===== config.mk =====
export PLATFORM = ihp-sg13g2
export DESIGN_NAME = id_ex_stage
export DESIGN_NICKNAME = d
export VERILOG_FILES = /design/src/rtl/cpu_pkg.sv /design/src/rtl/load_use_hazard_unit.sv /design/src/rtl/id_ex_stage.sv
export SDC_FILE = /design/constraint.sdc
export NUM_CORES = 1
export LEC_CHECK = 0
export BUFFER_PORTS_ARGS = -buffer_cell sg13g2_buf_2
export CORE_ASPECT_RATIO = 2
export CORE_UTILIZATION = 27
export DETAILED_ROUTE_END_ITERATION = 8
export MAX_ROUTING_LAYER = Metal4
export PLACE_DENSITY = 0.51
export SLEW_MARGIN = 20
export SYNTH_ARGS = -nofsm -noshare
export SYNTH_HDL_FRONTEND = slang
export SYNTH_SLANG_ARGS = --single-unit

===== constraint.sdc =====
create_clock -name CLK -period 1.6 [get_ports CLK]
set_clock_uncertainty 0.2 [all_clocks]
set_input_delay 0.16 -clock CLK [delete_from_list [all_inputs] [get_ports CLK]]
set_output_delay 0.16 -clock CLK [all_outputs]
set_load 0.02 [all_outputs]

===== src/rtl/cpu_pkg.sv =====
// Shared constants and types for the five-stage MIPS core: instruction field
// positions, opcode/funct values, ALU operation codes and the pipeline control bundle.
package cpu_pkg;

  // Instruction geometry
  localparam int unsigned INSTR_W    = 32;
  localparam int unsigned IMM_W      = 16;
  localparam int unsigned FIELD_W    = 5;
  localparam int unsigned OPCODE_W   = 6;
  localparam int unsigned FUNCT_W    = 6;

  // Field bit positions (LSB of each field)
  localparam int unsigned OPCODE_LSB = 26;
  localparam int unsigned RS_LSB     = 21;
  localparam int unsigned RT_LSB     = 16;
  localparam int unsigned RD_LSB     = 11;
  localparam int unsigned SHAMT_LSB  = 6;
  localparam int unsigned FUNCT_LSB  = 0;
  localparam int unsigned IMM_LSB    = 0;
  localparam int unsigned IMM_SIGN   = IMM_LSB + IMM_W - 1;

  // Hard-wired zero register
  localparam logic [FIELD_W-1:0] REG_ZERO = 5'd0;

  // Primary opcodes
  localparam logic [OPCODE_W-1:0] OP_RTYPE = 6'h00;
  localparam logic [OPCODE_W-1:0] OP_J     = 6'h02;
  localparam logic [OPCODE_W-1:0] OP_JAL   = 6'h03;
  localparam logic [OPCODE_W-1:0] OP_BEQ   = 6'h04;
  localparam logic [OPCODE_W-1:0] OP_BNE   = 6'h05;
  localparam logic [OPCODE_W-1:0] OP_ADDI  = 6'h08;
  localparam logic [OPCODE_W-1:0] OP_ADDIU = 6'h09;
  localparam logic [OPCODE_W-1:0] OP_SLTI  = 6'h0A;
  localparam logic [OPCODE_W-1:0] OP_ANDI  = 6'h0C;
  localparam logic [OPCODE_W-1:0] OP_ORI   = 6'h0D;
  localparam logic [OPCODE_W-1:0] OP_LUI   = 6'h0F;
  localparam logic [OPCODE_W-1:0] OP_LW    = 6'h23;
  localparam logic [OPCODE_W-1:0] OP_SW    = 6'h2B;

  // R-type function codes
  localparam logic [FUNCT_W-1:0] FUNCT_SLL = 6'h00;
  localparam logic [FUNCT_W-1:0] FUNCT_SRL = 6'h02;
  localparam logic [FUNCT_W-1:0] FUNCT_JR  = 6'h08;
  localparam logic [FUNCT_W-1:0] FUNCT_ADD = 6'h20;
  localparam logic [FUNCT_W-1:0] FUNCT_SUB = 6'h22;
  localparam logic [FUNCT_W-1:0] FUNCT_AND = 6'h24;
  localparam logic [FUNCT_W-1:0] FUNCT_OR  = 6'h25;
  localparam logic [FUNCT_W-1:0] FUNCT_SLT = 6'h2A;

  // ALU operation codes
  localparam int unsigned ALUOP_BITS = 4;
  localparam logic [ALUOP_BITS-1:0] ALUOP_ADD = 4'h0;
  localparam logic [ALUOP_BITS-1:0] ALUOP_SUB = 4'h1;
  localparam logic [ALUOP_BITS-1:0] ALUOP_AND = 4'h2;
  localparam logic [ALUOP_BITS-1:0] ALUOP_OR  = 4'h3;
  localparam logic [ALUOP_BITS-1:0] ALUOP_SLT = 4'h4;
  localparam logic [ALUOP_BITS-1:0] ALUOP_SLL = 4'h5;
  localparam logic [ALUOP_BITS-1:0] ALUOP_SRL = 4'h6;
  localparam logic [ALUOP_BITS-1:0] ALUOP_LUI = 4'h7;

  // Single-bit control bundle carried down the pipeline
  typedef struct packed {
    logic regWrite;
    logic memRead;
    logic memWrite;
    logic memToReg;
    logic aluSrc;
    logic regDst;
  } ctrl_t;

endpackage : cpu_pkg


===== src/rtl/load_use_hazard_unit.sv =====
// Load-use hazard detector (combinational).
// A load in EX whose destination (rt) is read by the instruction in ID forces a
// one-cycle stall; an EX-resolved flush overrides the stall so IF/ID can load the
// redirect target.
// Ports:
//   memReadEX  - EX instruction is a load
//   rtEX       - EX load destination register
//   rsID, rtID - source register fields of the ID instruction
//   flushID    - control-flow flush of the ID instruction
//   hazard     - load-use dependency detected (drives the bubble)
//   stallOut   - hold PC and IF/ID this cycle
module load_use_hazard_unit
  import cpu_pkg::*;
#(
  parameter int unsigned REG_ADDR_W = 5
) (
  input  logic                  memReadEX,
  input  logic [REG_ADDR_W-1:0] rtEX,
  input  logic [REG_ADDR_W-1:0] rsID,
  input  logic [REG_ADDR_W-1:0] rtID,
  input  logic                  flushID,
  output logic                  hazard,
  output logic                  stallOut
);

  logic rtIsZero;
  logic rsMatch;
  logic rtMatch;

  // Both source fields are compared regardless of format; a false stall is harmless.
  assign rtIsZero = (rtEX == REG_ADDR_W'(REG_ZERO));
  assign rsMatch  = (rtEX == rsID);
  assign rtMatch  = (rtEX == rtID);

  assign hazard   = memReadEX & ~rtIsZero & (rsMatch | rtMatch);
  assign stallOut = hazard & ~flushID;

endmodule : load_use_hazard_unit


===== src/rtl/id_ex_stage.sv =====
// ID/EX pipeline stage of the five-stage MIPS core.
// Captures operands, decoded fields, the extended immediate and control bits into
// the ID/EX register, and inserts a bubble on a load-use hazard or a flush.
// Ports:
//   CLK, RST_N                  - clock, async active-low reset
//   instrID, pcPlus4ID          - instruction and PC+4 held in IF/ID
//   readData1, readData2        - register-file operands (rs, rt)
//   regWriteID..regDstID        - single-bit decoded controls
//   extOpID                     - 1 = sign-extend imm16, 0 = zero-extend
//   aluOpID                     - ALU operation code
//   flushID                     - kill the ID instruction (taken branch/jump)
//   stallOut                    - combinational: hold PC and IF/ID
//   validEX                     - EX holds a real instruction
//   pcPlus4EX..aluOpEX          - registered ID/EX payload
module id_ex_stage
  import cpu_pkg::*;
#(
  parameter int unsigned DATA_W     = 32,
  parameter int unsigned REG_ADDR_W = 5,
  parameter int unsigned ALUOP_W    = 4
) (
  input  logic                  CLK,
  input  logic                  RST_N,
  input  logic [INSTR_W-1:0]    instrID,
  input  logic [DATA_W-1:0]     pcPlus4ID,
  input  logic [DATA_W-1:0]     readData1,
  input  logic [DATA_W-1:0]     readData2,
  input  logic                  regWriteID,
  input  logic                  memReadID,
  input  logic                  memWriteID,
  input  logic                  memToRegID,
  input  logic                  aluSrcID,
  input  logic                  regDstID,
  input  logic                  extOpID,
  input  logic [ALUOP_W-1:0]    aluOpID,
  input  logic                  flushID,
  output logic                  stallOut,
  output logic                  validEX,
  output logic [DATA_W-1:0]     pcPlus4EX,
  output logic [DATA_W-1:0]     rsDataEX,
  output logic [DATA_W-1:0]     rtDataEX,
  output logic [DATA_W-1:0]     immEX,
  output logic [REG_ADDR_W-1:0] rsEX,
  output logic [REG_ADDR_W-1:0] rtEX,
  output logic [REG_ADDR_W-1:0] rdEX,
  output logic [4:0]            shamtEX,
  output logic                  regWriteEX,
  output logic                  memReadEX,
  output logic                  memWriteEX,
  output logic                  memToRegEX,
  output logic                  aluSrcEX,
  output logic                  regDstEX,
  output logic [ALUOP_W-1:0]    aluOpEX
);

  localparam int unsigned SHAMT_W = 5;

  // Decoded fields of the ID instruction
  logic [REG_ADDR_W-1:0] rsID;
  logic [REG_ADDR_W-1:0] rtID;
  logic [REG_ADDR_W-1:0] rdID;
  logic [SHAMT_W-1:0]    shamtID;
  logic [IMM_W-1:0]      imm16ID;
  logic [DATA_W-1:0]     immExtID;
  logic [OPCODE_W-1:0]   unusedOpcode;

  assign rsID         = REG_ADDR_W'(instrID[RS_LSB +: FIELD_W]);
  assign rtID         = REG_ADDR_W'(instrID[RT_LSB +: FIELD_W]);
  assign rdID         = REG_ADDR_W'(instrID[RD_LSB +: FIELD_W]);
  assign shamtID      = instrID[SHAMT_LSB +: SHAMT_W];
  assign imm16ID      = instrID[IMM_LSB +: IMM_W];
  // Opcode is fully decoded upstream; this stage never looks at it.
  assign unusedOpcode = instrID[OPCODE_LSB +: OPCODE_W];

  // Immediate extender
  always_comb begin
    immExtID = {{(DATA_W-IMM_W){1'b0}}, imm16ID};
    if (extOpID) begin
      immExtID = {{(DATA_W-IMM_W){instrID[IMM_SIGN]}}, imm16ID};
    end
  end

  // Registered control bundle
  ctrl_t ctrlID;
  ctrl_t ctrlEX;
  ctrl_t ctrlNext;

  assign ctrlID = '{
    regWrite: regWriteID,
    memRead:  memReadID,
    memWrite: memWriteID,
    memToReg: memToRegID,
    aluSrc:   aluSrcID,
    regDst:   regDstID
  };

  // Load-use hazard detection
  logic hazard;

  load_use_hazard_unit #(
    .REG_ADDR_W (REG_ADDR_W)
  ) u_hazard (
    .memReadEX (ctrlEX.memRead),
    .rtEX      (rtEX),
    .rsID      (rsID),
    .rtID      (rtID),
    .flushID   (flushID),
    .hazard    (hazard),
    .stallOut  (stallOut)
  );

  // Bubble mux: a killed or stalled instruction becomes an all-zero, invalid slot
  logic                  bubble;
  logic                  validNext;
  logic [DATA_W-1:0]     pcPlus4Next;
  logic [DATA_W-1:0]     rsDataNext;
  logic [DATA_W-1:0]     rtDataNext;
  logic [DATA_W-1:0]     immNext;
  logic [REG_ADDR_W-1:0] rsNext;
  logic [REG_ADDR_W-1:0] rtNext;
  logic [REG_ADDR_W-1:0] rdNext;
  logic [SHAMT_W-1:0]    shamtNext;
  logic [ALUOP_W-1:0]    aluOpNext;

  assign bubble = flushID | hazard;

  always_comb begin
    validNext   = 1'b0;
    pcPlus4Next = '0;
    rsDataNext  = '0;
    rtDataNext  = '0;
    immNext     = '0;
    rsNext      = '0;
    rtNext      = '0;
    rdNext      = '0;
    shamtNext   = '0;
    ctrlNext    = '0;
    aluOpNext   = '0;
    if (!bubble) begin
      validNext   = 1'b1;
      pcPlus4Next = pcPlus4ID;
      rsDataNext  = readData1;
      rtDataNext  = readData2;
      immNext     = immExtID;
      rsNext      = rsID;
      rtNext      = rtID;
      rdNext      = rdID;
      shamtNext   = shamtID;
      ctrlNext    = ctrlID;
      aluOpNext   = aluOpID;
    end
  end

  // ID/EX register
  always_ff @(posedge CLK or negedge RST_N) begin
    if (!RST_N) begin
      validEX   <= 1'b0;
      pcPlus4EX <= '0;
      rsDataEX  <= '0;
      rtDataEX  <= '0;
      immEX     <= '0;
      rsEX      <= '0;
      rtEX      <= '0;
      rdEX      <= '0;
      shamtEX   <= '0;
      ctrlEX    <= '0;
      aluOpEX   <= '0;
    end else begin
      validEX   <= validNext;
      pcPlus4EX <= pcPlus4Next;
      rsDataEX  <= rsDataNext;
      rtDataEX  <= rtDataNext;
      immEX     <= immNext;
      rsEX      <= rsNext;
      rtEX      <= rtNext;
      rdEX      <= rdNext;
      shamtEX   <= shamtNext;
      ctrlEX    <= ctrlNext;
      aluOpEX   <= aluOpNext;
    end
  end

  // Unpack the registered control bundle
  assign regWriteEX = ctrlEX.regWrite;
  assign memReadEX  = ctrlEX.memRead;
  assign memWriteEX = ctrlEX.memWrite;
  assign memToRegEX = ctrlEX.memToReg;
  assign aluSrcEX   = ctrlEX.aluSrc;
  assign regDstEX   = ctrlEX.regDst;

endmodule : id_ex_stage


==> impl_metrics.yaml, run 1 <==
global_routing:
  antenna_found_initial: 0
  grt_use_total_pct: 9.72
  overflow: 0
  grt_pass1_vias: 4716
  grt_first_pass_wirelength_mm: 36.5
  grt_max_degree: 17
yosys:
  ys_warn_count: 1
  synth_compound_area_share_pct: 0.324
  synthCells: 462
  syn-cell-area_um2: 8960
  ys_ff_latch: 134
  synth_xor_xnor_area_share_pct: 1.62
  ys_types: 13
  yosysSeqAreaShare_pct: 73.3
  synthMuxAreaShare_pct: 0
  synth_comb_area_leader: "buffers and inverters"
  synth_area_per_cell_um2: 19.4
  synthesis.nets: 604
  synth_simple_gate_area_share_pct: 11.6
route:
  vias_per_cell: 4.38
  wl_mm: 25.0
  firstDrtPassIters: 4
  drt-wirelength-per-cell_um: 25.9
  initialDrtViolationCount: 111
  route.detailed.drc: 0
  via_count: 4235
  ant_nets: 0
clock_network:
  cts.reportedPaths.clkPinSlew_ns: 0.03
  root_buffer: "buf_8"
  cts_tree: "built"
  h-tree-depth: 5
  clock_latency_ns: 0.37
  clockBufferDepth: 3
  numCtsBuffers: 49
  numClockSinks: 134
worst_hold_path:
  hold_path.class: "input pin to flop"
status:
  violations: "fanout limit"
  status: "complete, but fails checks"
flow_run:
  max_cap_viol_count: 0
sta:
  setup_ws_ns: 0.0657
  hold_ws_ns: 0.111
  worst_pin_slew_ns: 0.243
  min_period_over_period_pct: 95.9
  hold_viol: 0
  setup_viol: 0
  final_max_slew_viol_count: 0
  drv_fanout: 1
  relSlewSlack_pct: 90.3
  fin_crit_ns: 1.53
  max_freq_ghz: 0.652
  grt_setup_unrepaired: "yes"
floorplan:
  die_width_um: 164
  die_h_um: 293
  die_area_um2: 47900
  rows: 67
  core_um2: 32500
  start_util_pct: 27.6
  tapCellCount: 0
  num_io_pins: 302
critical_path:
  required_ns: 1.24
  cp_max_fo: 2
  path_class: "input pin to output port"
  cp-end-kind: "output port"
  cp.arrival_ns: 1.17
  cp-start-kind: "input pin"
place:
  io_buffers: 295
  place_inst: 775
  dp_hpwl_mm: 18.8
  gp_congestion: 0.742
  pre_cts_ws_ns: 0.0432
final_layout:
  fill_cells: 1829
  final_cells: 967
  nets: 1105
  layout_commonest_cell: "buf_2"
  area_growth_pct: 73.6
  layout_common_cells: "309 x buf_2, 140 x inv_1, 136 x dlygate4sd3_1"
  insertedDiodeCount: 0
  drive_above_1_share_pct: 39.0
pwr:
  leakagePower_nw: 1210
  vdd_drop_max_v: 0.00929
  pwr_density_cell_nw_per_um2: 629
-- state kept, by name, summed over array words and instances, names as in the netlist, 3 cells and up --
name	count
rsEX	5
rdEX	4
rtDataEX	32
immEX	10
pcPlus4EX	32
aluOpEX	4
rtEX	5
rsDataEX	32
shamtEX	3
-- layer usage --
layer   global-route usage [%]  wire length, µm  part of all wire (%)
Metal2                    16.7            12800                    51
Metal3                    11.9            12200                    49
Metal4                       0               71                  0.28
Metal5                       -                0                     0
-- cells by family (layout without fill, tap and decap cells) --
kind of cell / count (synthesis) / in the layout
AOI/OAI and AO/OA: 3 / 3
buffers and inverters: 174 / 679
DFF: 134 / 134
and+or+nand+nor: 141 / 141
xor gates and xnor gates: 10 / 10
-- worst max-delay path: stages --
cell           delay (ns)
dlygate4sd3_1        0.41
xor2_1               0.13
nor3_2               0.11
a22oi_1              0.09
buf_2                0.10
nor3_2               0.06
buf_2                0.11
-- through the flow --
stage / area (µm²) / TNS (ns) / utilization (%) / total power [W]
detailed placement: 11700 / 0 / 36.1 / 0.00541
finish: 15600 / 0 / 47.9 / 0.00979
CTS: 15500 / 0 / 47.7 / 0.00986
floorplan: 8960 / 0 / - / 0.00505
global route: 15600 / -0.243 / 47.9 / 0.0101
global placement: 11700 / 0 / 36.1 / 0.00541
-- path summary, 6_finish.rpt --
| kind | startpoint | endpoint | slack [ns] | depth (start not counted) |
|---|---|---|---|---|
| setup reg to reg | rtEX[3] | immEX[15] | 0.11 | 6 |
| hold reg to reg | memReadEX | immEX[30] | 0.35 | 4 |
| setup / recovery | instrID[25] | stallOut | 0.07 | 7 |
| hold / removal | readData1[4] | rsDataEX[4] | 0.11 | 4 |
| min in group asynchronous | RST_N | rsDataEX[0] | 0.25 | 2 |
| max in group asynchronous | RST_N | immEX[9] | 0.44 | 4 |
-- what timing repair did --
action                                 CTS  global route
resized for setup                        5            19
hold buffers                           136             0
pin swaps                                1             4
setup endpoints to repair                1            11
setup buffers                            0             2
endpoints found under the hold margin  141             0
-- report_power, final --
part,internal [W],total [W],switching (W)
sequential,0.00471,0.00475,0.0000333
clock,0.00297,0.00419,0.00122
combinational,0.000454,0.000849,0.000395
-- cell usage after synthesis, drive strengths merged --
| master | n | area share, % |
|---|---|---|
| nand2 | 1 | 0.081 |
| xor2 | 10 | 1.6 |
| nor2 | 134 | 11 |
| nor3 | 5 | 0.51 |
| a22oi | 1 | 0.12 |
| inv | 134 | 8.1 |
| buf | 40 | 5.1 |
| or4 | 1 | 0.16 |
| dfrbpq | 134 | 73 |
| o21ai | 2 | 0.20 |
-- final cells by class --
class                      count  area [µm²]  area share, %
sequential                   134        6570           42.3
timing repair buffer         490        5480           35.2
clock buffer                  49        1500           9.67
multi-input combinational    154        1240           7.97
inverter                     134         729           4.69
clock inverter                 6        32.7          0.210
(Power assumes the default switching activity.)
==> run 2: changes to the inputs <==
- BUFFER_PORTS_ARGS: -buffer_cell sg13g2_buf_2 -> -buffer_cell sg13g2_buf_4
- CORE_UTILIZATION: 27 -> 35
- PLACE_DENSITY: 0.51 -> 0.63
==> run 2 against run 1 <==
The flow finishes with violations (fanout limit, setup timing). Non-clock buffer count decreased by 1. Sequential power about the same. Power increased by 1.9%. Fmax decreased by 4.5%. Global-route usage increased by 3.5 points. Cell area increased by 9.7%. Count of clock-buffer cells in the layout unchanged. Die area decreased by 19%. Flip-flop and latch count unchanged. Critical path type unchanged. Critical endpoint unchanged. Highest routed layer unchanged.
==> impl_metrics.yaml, run 2 (synthesis results as in run 1) <==
flow_run:
  max_cap_viol_count: 0
floorplan:
  die_area_um2: 38700
  num_io_pins: 302
  tapCellCount: 0
  die_h_um: 261
  core_um2: 25200
  rows: 59
  die_width_um: 148
  start_util_pct: 35.6
sta:
  hold_ws_ns: 0.0993
  max_freq_ghz: 0.623
  setup_viol: 1
  min_period_over_period_pct: 100
  hold_viol: 0
  setup_ws_ns: -0.00588
  fin_crit_ns: 1.61
  relSlewSlack_pct: 90.9
  grt_setup_unrepaired: "yes"
  drv_fanout: 1
  worst_pin_slew_ns: 0.228
  final_max_slew_viol_count: 0
final_layout:
  post-route-cell-area_um2: 17100
  nets: 1104
  layout_commonest_cell: "buf_4"
  drive_above_1_share_pct: 37.8
  layout_common_cells: "293 x buf_4, 140 x inv_1, 135 x dlygate4sd3_1"
  final_cells: 966
  utilization_pct: 67.8
  insertedDiodeCount: 0
  reg.largest.list: "pcPlus4EX (32), rsDataEX (32), rtDataEX (32)"
  area_growth_pct: 90.5
clock_network:
  numClockSinks: 134
  numCtsBuffers: 49
  h-tree-depth: 5
  clockBufferDepth: 3
  root_buffer: "buf_8"
  cts_tree: "built"
  clock_latency_ns: 0.36
  cts.reportedPaths.clkPinSlew_ns: 0.02
place:
  gp_congestion: 0.789
  place_inst: 772
  dp_hpwl_mm: 19.3
  placedInstanceArea_um2: 13200
  io_buffers: 295
critical_path:
  path_cells: "dlygate4sd3_1, buf_4, xor2_1, nor3_2, a22oi_1, buf_2, nor3_2, buf_8"
  cp.arrival_ns: 1.25
  cp-start-kind: "input pin"
  cp-end-kind: "output port"
  cpMostUsedCell: "nor3_2"
  required_ns: 1.24
  cp_max_fo: 2
  cp_slowest_cell: "dlygate4sd3_1"
  worst_path_largest_cell_delay_ns: 0.38
  path_class: "input pin to output port"
global_routing:
  grt_pass1_vias: 4919
  antenna_found_initial: 0
  grt_first_pass_wirelength_mm: 40.2
  overflow: 0
  grt_max_degree: 17
  grt_use_total_pct: 13.3
route:
  wl_mm: 27.3
  initialDrtViolationCount: 150
  ant_nets: 0
  firstDrtPassIters: 4
  drt-wirelength-per-cell_um: 28.3
  vias_per_cell: 4.66
  via_count: 4501
  route.detailed.drc: 0
pwr:
  power_w: 0.00998
  pwr_density_cell_nw_per_um2: 585
  vdd_drop_max_v: 0.00973
  leakagePower_nw: 721
worst_hold_path:
  hold_path.class: "input pin to flop"
status:
  status: "complete, but fails checks"
  violations: "fanout limit, setup timing"
-- run 2: changes by cell type in the layout (fill, tap and decap cells not counted), sizes merged --
cell and delta:
dlygate4sd3 -1, buf -1, dlygate4sd2 +1
-- run 2: power by group --
group	internal, W	switching [W]	total, W
sequential	0.00471	0.0000460	0.00476
clock	0.00297	0.00123	0.00420
combinational	0.000599	0.000421	0.00102
total	0.00828	0.00170	0.00998
-- run 2: per-layer routing --
layer   global-route usage [%]  share of wire (%)  wire [µm]
Metal2                    26.1                 57      15600
Metal3                    13.5                 41      11200
Metal4                   0.150                1.8        479
Metal5                       -                  0          0
-- run 2: through the flow --
stage               setup TNS [ns]  setup slack [ns]
global placement            -0.202           -0.0231
floorplan                        0             0.275
detailed placement           -4.80            -0.163
finish                    -0.00588          -0.00588
CTS                              0          0.000220
global route                -0.189           -0.0645
-- run 2: critical path, delay by kind of cell --
kind / cells / cell delay [ns]
XOR/XNOR: 1 / 0.10
buffers and inverters: 4 / 0.69
AO/OA/AOI/OAI: 1 / 0.09
AND/OR/NAND/NOR: 2 / 0.22
-- run 2: path summary, 6_finish.rpt --
| path | startpoint | slack [ns] | depth (start not counted) | to |
|---|---|---|---|---|
| hold / removal | instrID[17] | 0.1 | 3 | rtEX[1] |
| min in group asynchronous | RST_N | 0.31 | 3 | rdEX[0] |
| setup / recovery | instrID[24] | -0.006 | 8 | stallOut |
| setup reg to reg | rtEX[1] | 0.05 | 10 | aluOpEX[3] |
| max in group asynchronous | RST_N | 0.52 | 4 | rtDataEX[31] |
| hold reg to reg | memReadEX | 0.34 | 4 | immEX[15] |
-- run 2: layout make-up --
class | count | area [µm²]
clock buffers | 49 | 1500
clock inverters | 6 | 32.7
fillers | 1056 | 8090
inverters | 134 | 729
multi-input cells | 154 | 1240
flip-flops and latches | 134 | 6570
repair buffers | 489 | 6990
-- run 2: timing repair --
action	in CTS	in global routing
hold endpoints to repair	152	1
hold buffers	135	1
resized for setup	9	7
pin swaps	4	5
setup buffers	2	3
endpoints found under the setup margin	61	32
==> run 3: changes to the inputs <==
- BUFFER_PORTS_ARGS: -buffer_cell sg13g2_buf_4 -> not set
- DONT_BUFFER_PORTS: not set -> 1
- PLACE_DENSITY: 0.63 -> 0.5
==> run 3 against run 2 <==
Flip-flop and latch count stayed put. The flow finishes with violations (hold timing, fanout limit). Utilization is 17 points lower. Final cell count is 33% lower. Sequential share of layout area is 13 points higher. Routed wire length is 22% lower. Combinational power is 60% lower. Register-to-register slack hardly changed. Clock power is 1% lower. Critical path depth is 2 lower. Global-route usage is 3.7 points lower. Non-clock buffer count is 318 lower. Sequential power is 3% higher.
==> impl_metrics.yaml, run 3 (synthesis results as in run 1) <==
status:
  status: "complete, but fails checks"
  violations: "hold timing, fanout limit"
clock_network:
  clock_latency_ns: 0.36
  clockBufferDepth: 3
  numClockSinks: 134
  numCtsBuffers: 49
  cts.reportedPaths.clkPinSlew_ns: 0.02
  root_buffer: "buf_8"
  h-tree-depth: 5
  cts_tree: "built"
critical_path:
  cp.arrival_ns: 1.59
  required_ns: 1.64
  crit_start: "rtEX[3]"
  path_class: "flop to flop"
  r2r-start: "rtEX[3]"
  cp_max_fo: 4
  cp-end-kind: "flop"
  cp-start-kind: "flop"
global_routing:
  antenna_found_initial: 0
  overflow: 0
  grt_use_total_pct: 9.55
  grt_first_pass_wirelength_mm: 28.5
  grt_max_degree: 135
  grt_pass1_vias: 3265
route:
  route.detailed.drc: 0
  wl_mm: 21.3
  vias_per_cell: 5.08
  ant_nets: 0
  wl_metal4_um: 139
  metal2_length_mm: 11.5
  firstDrtPassIters: 4
  via_count: 3289
  metal3_length_mm: 9.65
  drt-wirelength-per-cell_um: 32.8
  initialDrtViolationCount: 131
pwr:
  power.switching_w: 0.00151
  vdd_drop_max_v: 0.00675
  p_int_w: 0.00795
  pwr-share-seq_pct: 51.7
  leakagePower_nw: 914
  pwr_density_cell_nw_per_um2: 745
  p_sw_share_pct: 16.0
  comb_power_share_pct: 4.3
  clkPwrFrac_pct: 44.0
sta:
  fin_crit_ns: 1.55
  worst_pin_slew_ns: 0.342
  drv_fanout: 1
  setup_viol: 0
  final_max_slew_viol_count: 0
  grt_setup_unrepaired: "no"
  setup_ws_ns: 0.0529
  tns_ns: 0
  hold_viol: 134
  min_period_over_period_pct: 96.7
  relSlewSlack_pct: 86.4
  hold_ws_ns: -0.290
  max_freq_ghz: 0.646
final_layout:
  layout_commonest_cell: "inv_1"
  area_growth_pct: 41.7
  fill_cells: 1278
  reg.largest.list: "pcPlus4EX (32), rsDataEX (32), rtDataEX (32)"
  insertedDiodeCount: 0
  drive_above_1_share_pct: 10.6
  layout_common_cells: "140 x inv_1, 134 x nor2_1, 134 x dfrbpq_1, 134 x dlygate4sd3_1, 42 x buf_8"
  nets: 786
floorplan:
  core_um2: 25200
  die_width_um: 148
  tapCellCount: 0
  num_io_pins: 302
  rows: 59
  start_util_pct: 35.6
  die_h_um: 261
  die_area_um2: 38700
worst_hold_path:
  hold_path.class: "input pin to async pin"
place:
  io_buffers: 0
  gp_congestion: 0.722
  pre_cts_ws_ns: 0.0459
  dp_hpwl_mm: 14.4
flow_run:
  max_cap_viol_count: 0
run 3: cell count changes in the layout (fill, tap and decap cells not counted):
cell and delta:
buf_4 -290, buf_1 -25, buf_2 -6, buf_8 +5, dfrbpq_1 +5, dfrbpq_2 -5
dlygate4sd2_1 -1, dlygate4sd3_1 -1
run 3: power groups by stage:
stage	Combinational, W	Clock (W)	Sequential (W)
finish	0.000410	0.00416	0.00489
detailed placement	0.000196	0	0.00492
global route	0.000449	0.00438	0.00490
global placement	0.000187	0	0.00492
CTS	0.000352	0.00423	0.00489
floorplan	0.000162	0	0.00488
run 3: worst max-delay path: stages, from the launching register on:
cell           delay [ns]
dfrbpq_1             0.20
or4_1                0.23
o21ai_1              0.17
buf_1                0.11
nor2_1               0.05
nor3_1               0.09
dlygate4sd3_1        0.38
run 3: per-stage QoR:
step / utilization [%] / power, W / cell area [µm²] / instances
finish: 50.5 / 0.00946 / 12700 / 648
global route: 50.5 / 0.00973 / 12700 / 648
CTS: 48.3 / 0.00947 / 12100 / 614
detailed placement: 35.5 / 0.00512 / 8920 / 456
global placement: 35.4 / 0.00511 / 8910 / 455
floorplan: - / 0.00505 / 8960 / 462
run 3: final cells by class:
class                      instances  area, µm²  share of cell area [%]
inverter                         134        729                    5.74
timing repair buffer             171       2630                    20.7
sequential                       134       6560                    51.7
clock inverter                     6       32.7                   0.257
clock buffer                      49       1500                    11.8
multi-input combinational        154       1240                    9.73
run 3: worst paths after layout:
path | end | slack (ns) | cells past startpoint
max in group asynchronous | rtEX[1] | 1.42 | 0
max | immEX[30] | 0.05 | 6
max reg2reg | immEX[30] | 0.05 | 6
min reg2reg | immEX[15] | 0.41 | 4
min in group CLK | rsEX[0] | 0.05 | 3
min | rsDataEX[18] | -0.29 | 0
run 3: what timing repair did:
| item | in CTS | in global routing |
|---|---|---|
| pin swaps | 0 | 4 |
| setup buffers | 0 | 3 |
| setup endpoints to repair | 1 | 67 |
| gates resized for setup | 1 | 4 |
| endpoints found under the hold margin | 267 | 165 |
| hold buffers | 103 | 31 |
run 3: layer usage:
layer | share of wire [%] | vias up | GRT usage [%]
Metal1 | - | 1736 | -
Metal2 | 54 | 1513 | 17.3
Metal3 | 45 | 40 | 11.0
Metal4 | 0.65 | 0 | 0
Metal5 | 0 | - | -
